File: config.mk
export PLATFORM = asap7
export DESIGN_NAME = mem_port_arbiter
export DESIGN_NICKNAME = d
export VERILOG_FILES = /design/src/rtl/mem_port_arbiter.sv
export SDC_FILE = /design/constraint.sdc
export NUM_CORES = 1
export LEC_CHECK = 0
export BUFFER_PORTS_ARGS = -buffer_cell BUFx2_ASAP7_75t_R
export CORE_MARGIN = 1
export CORE_UTILIZATION = 34
export CORNER = BC
export DETAILED_ROUTE_END_ITERATION = 12
export GPL_TIMING_DRIVEN = 1
export SLEW_MARGIN = 20
export SYNTH_ARGS = -nofsm -noshare
export SYNTH_HDL_FRONTEND = slang
export SYNTH_SLANG_ARGS = --single-unit
export TNS_END_PERCENT = 50
File: constraint.sdc
# times in ps, capacitances in fF
create_clock -name clk -period 775 [get_ports clk]
set_input_delay 155 -clock clk [delete_from_list [all_inputs] [get_ports clk]]
set_output_delay 155 -clock clk [all_outputs]
set_load 0.5 [all_outputs]
File: src/rtl/mem_port_arbiter.sv
// Two-requester memory port arbiter: an instruction-fetch port and a data
// load/store port share one fixed-latency memory. The FSM owns the port for
// one transaction at a time. Simultaneous requests are resolved round-robin.
module mem_port_arbiter #(
   parameter int ADDR_W  = 32,
   parameter int DATA_W  = 64,
   parameter int MEM_LAT = 2    // memory read latency, 1..15
) (
   input  logic              clk,
   input  logic              reset,
   // instruction-fetch port
   input  logic              if_req_i,
   input  logic [ADDR_W-1:0] if_addr_i,
   output logic [DATA_W-1:0] if_rdata_o,
   output logic              if_ack_o,
   // data load/store port
   input  logic              d_req_i,
   input  logic              d_we_i,
   input  logic [ADDR_W-1:0] d_addr_i,
   input  logic [DATA_W-1:0] d_wdata_i,
   output logic [DATA_W-1:0] d_rdata_o,
   output logic              d_ack_o,
   // shared memory port
   output logic [ADDR_W-1:0] mem_addr_o,
   output logic [DATA_W-1:0] mem_wdata_o,
   output logic              mem_we_o,
   input  logic [DATA_W-1:0] mem_rdata_i,
   output logic [1:0]        grant_o
);

   typedef enum logic [1:0] {
      IDLE   = 2'd0,
      ACCESS = 2'd1,
      DONE   = 2'd2
   } state_t;

   localparam logic [1:0] GRANT_NONE = 2'b00;
   localparam logic [1:0] GRANT_IF   = 2'b01;
   localparam logic [1:0] GRANT_D    = 2'b10;

   state_t              state_q;
   logic [3:0]          cnt_q;
   logic                owner_d_q;      // 1 = current transaction belongs to the data port
   logic                last_d_q;       // 1 = data port was granted most recently
   logic [ADDR_W-1:0]   addr_q;
   logic [DATA_W-1:0]   wdata_q;
   logic                we_q;
   logic                mem_we_q;
   logic [1:0]          grant_q;
   logic                if_ack_q;
   logic                d_ack_q;
   logic [DATA_W-1:0]   if_rdata_q;
   logic [DATA_W-1:0]   d_rdata_q;
   logic                win_d;

   // Winner selection: data wins when alone, or on a conflict if fetch was served last.
   always_comb begin
      win_d = d_req_i & (~if_req_i | ~last_d_q);
   end

   // Arbitration FSM with all outputs registered.
   always_ff @(posedge clk or posedge reset) begin
      if (reset) begin
         state_q    <= IDLE;
         cnt_q      <= 4'd0;
         owner_d_q  <= 1'b0;
         last_d_q   <= 1'b0;   // fetch counts as last served, so data wins the first conflict
         // NOTE: the datapath registers are reset too because the address,
         // write-data and read-data outputs must read zero straight out of reset.
         addr_q     <= '0;
         wdata_q    <= '0;
         we_q       <= 1'b0;
         mem_we_q   <= 1'b0;
         grant_q    <= GRANT_NONE;
         if_ack_q   <= 1'b0;
         d_ack_q    <= 1'b0;
         if_rdata_q <= '0;
         d_rdata_q  <= '0;
      end else begin
         // NOTE: pulse outputs default low every cycle and are only set for the
         // single cycle that needs them; the later non-blocking writes win.
         mem_we_q <= 1'b0;
         if_ack_q <= 1'b0;
         d_ack_q  <= 1'b0;
         case (state_q)
            IDLE: begin
               if (if_req_i || d_req_i) begin
                  owner_d_q <= win_d;
                  last_d_q  <= win_d;
                  cnt_q     <= 4'(MEM_LAT - 1);
                  state_q   <= ACCESS;
                  if (win_d) begin
                     addr_q   <= d_addr_i;
                     wdata_q  <= d_wdata_i;
                     we_q     <= d_we_i;
                     mem_we_q <= d_we_i;
                     grant_q  <= GRANT_D;
                  end else begin
                     addr_q   <= if_addr_i;
                     we_q     <= 1'b0;
                     grant_q  <= GRANT_IF;
                  end
               end
            end
            ACCESS: begin
               if (cnt_q == 4'd0) begin
                  state_q <= DONE;
                  if (owner_d_q) begin
                     d_ack_q <= 1'b1;
                     if (!we_q) d_rdata_q <= mem_rdata_i;
                  end else begin
                     if_ack_q   <= 1'b1;
                     if_rdata_q <= mem_rdata_i;
                  end
               end else begin
                  cnt_q <= cnt_q - 4'd1;
               end
            end
            DONE: begin
               grant_q <= GRANT_NONE;
               state_q <= IDLE;
            end
            default: begin
               grant_q <= GRANT_NONE;
               state_q <= IDLE;
            end
         endcase
      end
   end

   assign mem_addr_o  = addr_q;
   assign mem_wdata_o = wdata_q;
   assign mem_we_o    = mem_we_q;
   assign grant_o     = grant_q;
   assign if_ack_o    = if_ack_q;
   assign d_ack_o     = d_ack_q;
   assign if_rdata_o  = if_rdata_q;
   assign d_rdata_o   = d_rdata_q;

endmodule
### Yosys cells after proc, flatten, opt, wreduce, memory -nomap -nowiden

Cells that the tools add are included.

| word-level totals | value |
|---|---|
| register bits | 237 |
| word-level logic and storage cells | 53 |

| cells by class | value |
|---|---|
| add/subtract/negate cells | 1 |
| equality and inequality tests | 4 |
| muxes and demuxes | 19 |
| bitwise operators | 6 |
| reduce and logical (&&, ||, !) cells | 11 |

Operators with widths:

| kind | count |
|---|---|
| 2-to-1 mux 32 bit | 1 |
| 2-to-1 mux 1 bit | 9 |
| AND reduction 3 bit | 3 |
| 2-to-1 mux 2 bit | 4 |
| 2-to-1 mux 4 bit | 2 |
| case mux 2 bit (2 select lines) | 2 |
| case mux 4 bit (2 select lines) | 1 |
| inequality test 2 bit, second input constant | 3 |
| AND reduction 2 bit | 3 |
| logical NOT 4 bit | 1 |
| inverter 1 bit | 4 |
| AND reduction 4 bit | 1 |
| subtractor 4 x 1 -> 4 bit, second input constant | 1 |
| == test 2 x 1 -> 1 bit, second input constant | 1 |
| logical NOT 2 bit | 1 |
| nonzero test 2 bit | 1 |
| bitwise AND 1 bit | 1 |
| logical OR 1 bit | 1 |
| bitwise OR 1 bit | 1 |

### Depth between registers and ports, before layout

Gate-level depths: netlist (run 1).

| logic depth | value |
|---|---|
| word-level depth | 6 |
| mapped depth | 7 |
| mapped depth without buffers | 4 |

### Least setup slack after synthesis (run 1)

Ideal clock, no wire load.

| path | value |
|---|---|
| path kind | input -> register |
| start | input if_req_i |
| end | register wdata_q[0] (netlist: mem_wdata_o[0]) |
| setup time | 14.7 ps |
| data arrival time | 261.7 ps |
| setup slack | 498.6 ps |
| cell stages on the path | 6 |
| buffers on the path | 2 |
| cells stage by stage | INVx1 OA21x2 AND2x2 BUFx2 BUFx2 OA21x2 |

| between the ends | value |
|---|---|
| longest elaborated chain between the ends | 4 |

Ends and longest elaborated chain:

| what | line | text |
|---|---|---|
| start, declared | 12 | `input logic if_req_i,` |
| inverter 1 bit | 58 | `win_d = d_req_i & (~if_req_i \| ~last_d_q);` |
| bitwise OR 1 bit | 58 |  |
| bitwise AND 1 bit | 58 |  |
| AND reduction 3 bit (no line) * | n/a |  |
| end signal, assigned | 94 | `wdata_q <= d_wdata_i;` |
| end, declared | 46 | `logic [DATA_W-1:0] wdata_q;` |

Mark *: on every way between the ends. The rest lies on a longest branch, timed or not.
A chain may end at the register's enable or synchronous reset.

### Worst setup path in the final report (run 1)

| path | value |
|---|---|
| start | register state_q[1] |
| end | register if_rdata_q[57] (netlist: if_rdata_o[57]) |

| between the ends | value |
|---|---|
| longest elaborated chain between the ends | 2 |

Ends and longest elaborated chain:

| what | line | text |
|---|---|---|
| start, declared | 41 | `state_t state_q;` |
| start signal, assigned | 64 | `state_q <= IDLE;` |
| start signal, assigned | 91 | `state_q <= ACCESS;` |
| start signal, assigned | 107 | `state_q <= DONE;` |
| == test 2 x 1 -> 1 bit | 85 | `case (state_q)` |
| AND reduction 3 bit (no line) | n/a |  |
| end signal, assigned | 113 | `if_rdata_q <= mem_rdata_i;` |
| end, declared | 52 | `logic [DATA_W-1:0] if_rdata_q;` |

Every way passes these cells.

==> key figures, run 1 <==
CTS
  – Root Driver: BUFx8
  – CTS tree: built
  – Maximum clock path buffer count: 3
  – TritonCTS Buffers: 15
  – Clock Pin Slew Worst Setup and Hold Paths: around 14 ps
  – Post_cts resized: 0
  – Clock latency on the worst-skew pair: about 65 ps
  – # hold bufs at CTS: 0
  – Clock Sinks: roughly 240
  – H-tree depth: 1
  – Post-CTS repair timing setup buffer count: 0

Routing
  – DRT Wirelength: 4010 µm
  – Total number of vias: 11427
  – Vias per std cell: 6.19
  – 1st-iter DRT viols: 260
  – # DRC: 0
  – WL/cell: roughly 2.2 µm
  – TritonRoute pass-1 iters: 4
  – Routed Antenna Nets: 0

Synth
  – Mean Syn Cell Area: 0.149 µm²
  – Top cells by area, synth: DFFASRHQNx1 58%, OA21x2 13%, OR2x2 11%
  – Yosys cell types: 27
  – Synth area leader: DFFASRHQNx1
  – Mapped Cells: 1051
  – FFs w/ async S/R, synth: 100%
  – Sequential fraction of the synthesis area: 57.5%
  – Yosys reg bits: 237
  – Synth warn: 1
  – Synth Cell Area: between 150 and 200 µm²
  – Commonest cells in the netlist: 237 x DFFASRHQNx1, 237 x INVx1, 194 x OA21x2, 192 x OR2x2
  – Dominant synthesized flop cell: DFFASRHQNx1
  – Synth top area share: 57.5%

Timing
  – Final Critical Period: 350 ps
  – Setup Skew: 6.17 ps
  – Tcrit/Tclk final: between 40% and 50%
  – Final setup viols: 0
  – Tightest Pin Transition: 218 ps
  – Setup_tns: 0 ps
  – Min Hold Slack: between 40 and 50 ps
  – F_max: 2860 MHz
  – RSZ-0062 raised after global routing: false
  – Slew HR: about a third
  – Hold Vio Cnt, Final: 0
  – Max-slew violation count: 0

Power and ir drop
  – Pwr Total: 2.44 mW
  – Leakage: 103 nW
  – Power density cells: 12000 mW/mm²
  – Worst vdd ir: about 4.9 mV

Floorplan
  – Top Ports: 426
  – Height of the die: 23.4 µm
  – Die Width: 23.4 µm
  – Core box area: 456 µm²
  – Starting Density: between 30% and 40%
  – Die area: 549 µm²
  – Rows: slightly below 80

Layout
  – Area Overhead vs Synth: 30.5%
  – Fin area: slightly above 200 µm²
  – Final #Nets: 1876
  – Share of cells above drive strength 1: 54.5%
  – N_diodes: 0

Global routing
  – Vias in the first global route: approximately 11000
  – Largest net degree at the start of global routing: 87
  – Global-route wire length before repair: 6130 µm
  – All-Layer GR Usage: 8.57%
  – GRT overflow: 0

Placement
  – Port Buffers: 425
  – Final GP Congestion: 0.555
  – Placed Area: 198 µm²
  – DP Wirelength: 2850 µm

Critical path
  – Worst-path fanout max: 65
  – Crit path cell chain: INVx2 > OR5x1 > BUFx3 > INVx2 > OA21x2
  – Worst setup EP type: flip-flop
  – Worst Reg-to-Reg Cells: 5
  – Crit path arrival time: ~400 ps
  – Crit path kind: flip-flop to flip-flop
  – Worst path required time: 825 ps
  – Critical path's slowest cell: INVx2
  – R2r setup slk: 425 ps
  – CP most frequent cell: INVx2
  – Worst setup SP type: flip-flop
  – Slowest stage delay, CP: between 100 and 150 ps

Min path
  – Hold WC Path Type: flip-flop to flip-flop
  – Hold Path Stages: 1

Status
  – Status: completed

Job
  – MaxCap Viol Count: 0
==> through the flow <==
| stage | instances | util (%) | setup WS, ps |
|---|---|---|---|
| 2_1_floorplan | 1287 | - | 170 |
| 3_3_place_gp | 1819 | 43.3 | 382 |
| 3_5_place_dp | 1819 | 43.3 | 381 |
| 4_1_cts | 1844 | 44.6 | 421 |
| 5_1_grt | 1845 | 44.7 | 401 |
| 6_report | 1845 | 44.7 | 425 |
==> registers in the layout, summed over array words and instances (netlist names) <==
register,count
cnt_q,4
d_rdata_o,64
if_rdata_o,64
d_ack_o,1
mem_addr_o,32
mem_wdata_o,64
if_ack_o,1
last_d_q,1
mem_we_o,1
state_q,2
we_q,1
grant_o,2
==> cell usage in the layout, fill, tap and decap left out, types with 4 or more instances in the layout <==
master | netlist | layout
OR2x2 | 192 | 192
OA22x2 | 33 | 33
BUFx16f | 0 | 13
AND2x2 | 35 | 35
AO21x1 | 38 | 38
NAND2x1 | 6 | 6
AND3x1 | 5 | 5
TIEHIx1 | 1 | 237
INVx2 | 3 | 4
INVx1 | 237 | 235
BUFx8 | 0 | 5
OA21x2 | 194 | 194
DFFASRHQNx1 | 237 | 237
BUFx2 | 38 | 428
==> layer usage <==
layer	track usage, %	part of all wire (%)	routed length, µm	up-vias
M1	-	-	-	4213
M2	19.5	38	1530	6165
M3	15.2	42	1690	838
M4	5.47	15	604	209
M5	2.41	4.6	185	2
M6	0.0335	0.050	2	0
M7	0	0	0	-
==> kinds of logic (layout without fill, tap and decap cells) <==
kind of cell,count (synthesis),in the layout,share of synthesized area [%]
and+or+nand+nor,247,247,14.1
buffers and inverters,294,694,9.87
DFF,237,237,57.5
other,1,237,0.0280
AOI/OAI and AO/OA,272,272,18.5
==> where the power goes <==
part | leakage (nW) | switching (mW) | total [mW] | internal, mW
Clock | 5.64 | 0.172 | 0.369 | 0.197
Combinational | 68.1 | 0.483 | 1.17 | 0.683
Sequential | 28.8 | 0.0753 | 0.903 | 0.828
==> worst max-delay path: cells and delay by family (launching register included) <==
kind	cells	cell delay, ps
DFF	1	69
AOI/OAI and AO/OA	1	36
buffers and inverters	3	166
and+or+nand+nor	1	29
==> worst paths after layout <==
| kind | from | to |
|---|---|---|
| max in group asynchronous | reset | mem_addr_o[8] |
| min in group asynchronous | reset | mem_wdata_o[49] |
| min | cnt_q[3] | cnt_q[3] |
| max reg2reg | state_q[1] | if_rdata_o[57] |
| min reg2reg | cnt_q[3] | cnt_q[3] |
| max | state_q[1] | if_rdata_o[57] |
==> final cells by class <==
| cell class | instances | area, µm² |
|---|---|---|
| fill | 2323 | 252 |
| multi-input combinational | 519 | 50.9 |
| tie | 237 | 10.4 |
| sequential | 237 | 89.8 |
| timing repair buffer | 429 | 31.7 |
| tap | 158 | 4.61 |
| clock buffer | 22 | 5.41 |
| inverter | 240 | 10.6 |
| clock inverter | 3 | 0.423 |
Power figures use the tool's default switching activity.
==> run 2, diff against run 1 <==
clock period = 345 ps   (was 775 ps; I/O delays follow)
==> key figures, run 2 (synthesized netlist as in run 1, its figures left out) <==
Status
  – Status: completed

Timing
  – Max-slew violation count: 0
  – Setup Skew: 7.67 ps
  – RSZ-0062 raised after global routing: false
  – Tightest Pin Transition: 130 ps
  – Final Critical Period: approximately 250 ps
  – Slew HR: 59.4%
  – F_max: around 4000 MHz
  – Final setup viols: 0
  – Final setup margin: 96.7 ps
  – Tcrit/Tclk final: 72.0%
  – Hold Vio Cnt, Final: 0
  – Setup_tns: 0 ps

Min path
  – Hold WC Path Type: input pin to flip-flop
  – Hold Path Stages: 2

Power and ir drop
  – Power density cells: 26400 mW/mm²
  – Leakage: 103 nW
  – Worst vdd ir: 9.51 mV

CTS
  – H-tree depth: 1
  – Clock Pin Slew Worst Setup and Hold Paths: 18 ps
  – # hold bufs at CTS: 0
  – CTS tree: built
  – TritonCTS Buffers: 15
  – Clock latency on the worst-skew pair: roughly 65 ps
  – Post-CTS repair timing setup buffer count: 0
  – Clock Sinks: 237
  – Maximum clock path buffer count: 3
  – Post_cts resized: 0
  – Root Driver: BUFx8

Critical path
  – Worst setup EP type: flip-flop
  – Worst-path fanout max: 23
  – Crit. path cell count: 5
  – Worst path required time: between 300 and 400 ps
  – Crit path cell chain: AND4x2 > AND5x2 > BUFx3 > OR2x2 > OA21x2
  – Slowest stage delay, CP: 56 ps
  – Worst Reg-to-Reg Cells: 5
  – Worst setup SP type: flip-flop
  – Buf/Inv on CP: 1
  – Delay-heaviest family, CP: simple AND/OR/NAND/NOR gates
  – Critical path's slowest cell: DFFASRHQNx1
  – Crit path arrival time: 294 ps
  – Crit path kind: flip-flop to flip-flop

Layout
  – Final #Nets: about 1900
  – Most frequent cells in the layout: 428 x BUFx2, 237 x DFFASRHQNx1, 237 x TIEHIx1
  – Share of cells above drive strength 1: 54.8%
  – Most common cell after layout, fill and taps aside: BUFx2
  – Area Overhead vs Synth: 31.1%
  – N_diodes: 0

Routing
  – Total number of vias: 11499
  – Routed Antenna Nets: 0
  – Vias per std cell: 6.19
  – WL/cell: 2.18 µm
  – Wire length on M4: ~550 µm
  – M3 wire length: around 1700 µm
  – WL M2: 1570 µm
  – 1st-iter DRT viols: 294
  – # DRC: 0
  – DRT Wirelength: approximately 4000 µm
  – TritonRoute pass-1 iters: 4

Placement
  – Port Buffers: approximately 430
  – DP Wirelength: 2990 µm
  – Final GP Congestion: 0.558
  – Setup slack at placement: 107 ps

Floorplan
  – Rows: 79
  – Die Width: 23.4 µm
  – Starting Density: 34.2%
  – Height of the die: 23.4 µm
  – Top Ports: 426
  – Core box area: ~460 µm²
  – Die area: 549 µm²

Job
  – MaxCap Viol Count: 0

Global routing
  – Vias in the first global route: roughly 11000
  – Largest net degree at the start of global routing: 69
  – All-Layer GR Usage: between 8 and 9%
  – GRT overflow: 0
  – Global-route wire length before repair: 6170 µm
[run 2: changes by cell type in the layout (fill, tap and decap cells not counted), sizes merged]
cell,before,now
BUF,451,464
CKINVDC,0,1
INV,243,241
[run 2: layer usage]
layer	vias up	track usage [%]
M7	-	0
M6	0	0
M5	6	2.67
M4	234	5.33
M3	782	15.5
M2	6237	20.0
M1	4240	-
[run 2: stage by stage]
step	util [%]	hold WS, ps	total power [mW]	std cells	instance area (µm²)
finish	44.9	17.8	5.41	1857	205
global route	44.9	12.5	5.63	1857	205
CTS	44.9	15.8	5.46	1857	205
detailed placement	43.7	47.1	4.69	1835	199
global placement	43.7	46.2	4.68	1835	199
floorplan	-	44.2	3.90	1287	167
[run 2: worst reg2reg max path: cells and delay by family, from the launching register on]
kind	cells	stage delay, ps
AND/OR/NAND/NOR	3	120
flip-flops	1	56
buffers and inverters	1	38
AO/OA/AOI/OAI	1	15
[run 2: cell type report]
class | count | area, µm²
Fill cell | 2395 | 251
Tap cell | 158 | 4.61
Clock inverter | 2 | 0.423
Inverter | 240 | 10.6
Timing Repair Buffer | 444 | 33.0
Clock buffer | 20 | 5.00
Sequential cell | 237 | 89.8
Tie cell | 237 | 10.4
Multi-Input combinational cell | 519 | 50.9
[run 2: final timing paths]
check	startpoint	end	slack (ps)
setup / recovery	cnt_q[3]	d_rdata_o[3]	97
hold / removal	d_we_i	mem_we_o	18
hold reg to reg	cnt_q[3]	cnt_q[3]	49
min in group asynchronous	reset	d_rdata_o[60]	21
setup reg to reg	cnt_q[3]	d_rdata_o[3]	97
max in group asynchronous	reset	d_rdata_o[53]	225
[run 2: power by group]
| group | internal, mW | switching (mW) |
|---|---|---|
| clock network | 0.404 | 0.363 |
| registers | 1.86 | 0.170 |
| logic | 1.52 | 1.09 |
| total | 3.78 | 1.63 |
==> run 3, diff against run 2 <==
ABC_AREA = 1   (was not set)
clock period = 218 ps   (was 345 ps; I/O delays follow)
==> key figures, run 3 <==
Status
  – Status: completed

Critical path
  – Crit path arrival time: around 260 ps
  – Crit path kind: flip-flop to flip-flop
  – Worst setup startpoint: state_q[1]
  – Worst Setup EP: if_rdata_o[42]
  – Worst path required time: 273 ps
  – Worst-path fanout max: 34
  – Worst setup EP type: flip-flop
  – Worst Reg-to-Reg Cells: 7
  – Reg-to-reg endpoint: if_rdata_o[42]
  – Reg-to-reg critical path startpoint: state_q[1]
  – R2r setup slk: about 8.3 ps
  – Worst setup SP type: flip-flop

Placement
  – DP Wirelength: between 3000 and 4000 µm
  – Final GP Congestion: ~0.58
  – DP Cell Count: 1921
  – Port Buffers: 425

CTS
  – Maximum clock path buffer count: 3
  – CTS tree: built
  – Clock latency on the worst-skew pair: between 60 and 70 ps
  – Clock Sinks: 237
  – Root Driver: BUFx8
  – H-tree depth: 1
  – Clock Pin Slew Worst Setup and Hold Paths: 16 ps
  – TritonCTS Buffers: 15

Routing
  – 1st-iter DRT viols: 290
  – TritonRoute pass-1 iters: 4
  – Vias per std cell: 6.14
  – Routed Antenna Nets: 0
  – # DRC: 0
  – WL/cell: 2.03 µm
  – DRT Wirelength: 4370 µm
  – Total number of vias: between 10000 and 15000

Power and ir drop
  – Worst vdd ir: 12.0 mV
  – Leakage: 102 nW
  – Power density cells: 38200 mW/mm²
  – Pwr Total: 9.00 mW

Timing
  – Max-slew violation count: 0
  – Final setup viols: 0
  – Hold Vio Cnt, Final: 0
  – Setup Skew: 5.20 ps
  – Tcrit/Tclk final: 96.2%
  – Slew HR: between 30% and 40%
  – Setup_tns: 0 ps
  – Final Critical Period: 210 ps
  – F_max: 4770 MHz
  – Tightest Pin Transition: 220 ps

Global routing
  – Vias in the first global route: approximately 13000
  – Global-route wire length before repair: about 6800 µm
  – All-Layer GR Usage: 8.64%
  – GRT overflow: 0
  – Largest net degree at the start of global routing: 65

Floorplan
  – Height of the die: 24.5 µm
  – Core box area: about 500 µm²
  – Starting Density: 34.3%
  – Die Width: ~25 µm
  – Die area: around 600 µm²
  – Rows: 83
  – Top Ports: 426

Synth
  – Top cells by area, synth: DFFASRHQNx1 52%, NOR2x1 8.4%, OAI21x1 6.8%
  – Mapped Cells: 1125
  – Sequential fraction of the synthesis area: 52.1%
  – Synth top area share: 52.1%
  – Synth warn: 1
  – Commonest cells in the netlist: 237 x DFFASRHQNx1, 236 x INVx1, 165 x NOR2x1, 100 x OAI21x1, 71 x AO21x1
  – Synth area leader: DFFASRHQNx1
  – FFs w/ async S/R, synth: between 90% and 100%
  – Most common cell in the netlist: DFFASRHQNx1
  – Dominant synthesized flop cell: DFFASRHQNx1
  – Mean Syn Cell Area: 0.153 µm²
  – Yosys cell types: 25
  – Yosys reg bits: 237
  – Synth Cell Area: 172 µm²

Layout
  – Final #Nets: 2181
  – Seq. cell area: 89.8 µm²
  – Most frequent cells in the layout: 637 x BUFx2, 237 x DFFASRHQNx1, 237 x TIEHIx1
  – Area Overhead vs Synth: 36.6%
  – Most common cell after layout, fill and taps aside: BUFx2
  – Final cell count without fillers: 2157
  – Fill cells: 2501
  – Multi-input logic area: 62.7 µm²
  – Share of cells above drive strength 1: ~36%
  – N_diodes: 0
  – Util after Layout: 46.8%

Min path
  – Hold WC Path Type: input pin to async pin

Job
  – MaxCap Viol Count: 0
==> run 3: cell types whose count changed after synthesis, moves of 18 or more <==
cell     change
AND2x2      -34
AO21x1      +33
AOI21x1     +64
BUFx12f     +18
NAND2x1     +61
NOR2x1     +163
NOR3x1      +64
OA21x2     -192
OA22x2      -33
OAI21x1     +99
OAI22x1     +32
OR2x2      -192
==> run 3: where the power goes <==
| part | switching [mW] | internal [mW] |
|---|---|---|
| clock | 0.619 | 0.648 |
| sequential | 0.546 | 2.86 |
| combinational | 2.29 | 2.04 |
==> run 3: area by class of cell <==
type / instances / area share, %
clock buffers: 19 / 2.09
clock inverters: 5 / 0.402
inverters: 239 / 4.50
multi-input cells: 578 / 26.6
flip-flops and latches: 237 / 38.1
well taps: 166 / 2.06
tie cells: 237 / 4.40
repair buffers: 676 / 21.8
==> run 3: critical path: stages (launching register included) <==
cell	delay [ps]
DFFASRHQNx1	53
NAND2x2	23
INVx3	14
NAND2x2	18
NOR2x2	18
BUFx10	27
NAND2x1	20
OAI21x1	10
==> run 3: worst min path at each step <==
stage	start	endpoint	cells past startpoint
floorplan	if_rdata_o[10]	if_rdata_o[10]	1
global placement	if_rdata_o[44]	if_rdata_o[44]	1
detailed placement	if_rdata_o[50]	if_rdata_o[50]	1
CTS	d_wdata_i[43]	mem_wdata_o[43]	3
global route	d_wdata_i[50]	mem_wdata_o[50]	3
finish	reset	mem_wdata_o[58]	3
==> run 3: cells by family after synthesis <==
| group | share of synthesized area, % |
|---|---|
| other | 0.0254 |
| AND/OR/NAND/NOR | 18.6 |
| flip-flops | 52.1 |
| buffers and inverters | 11.6 |
| AO/OA/AOI/OAI | 17.7 |
==> run 3: what timing repair did <==
item | 4_1_cts | 5_1_grt
hold buffers | 205 | 5
setup buffers | 0 | 2
resized for setup | 0 | 1
endpoints found under the setup margin | 0 | 19
hold endpoints to repair | 258 | 5
==> run 3: routing by layer <==
metal  part of all wire, %  track usage (%)  vias up  wire length [µm]
M6                       0                0        0                 0
M7                       0                0        -                 0
M3                      44             15.9      923              1930
M5                     3.9             2.23        0               169
M2                      38             20.3     7203              1680
M1                       -                -     4922                 -
M4                      13             4.25      206               588
==> run 3: stage by stage <==
step	worst slack, ps	area [µm²]	hold slack [ps]
finish	8.30	236	0.571
global route	-0.780	236	0.0137
CTS	5.13	235	0.0137
detailed placement	9.51	214	38.1
global placement	14.0	214	38.0
floorplan	24.1	183	36.9
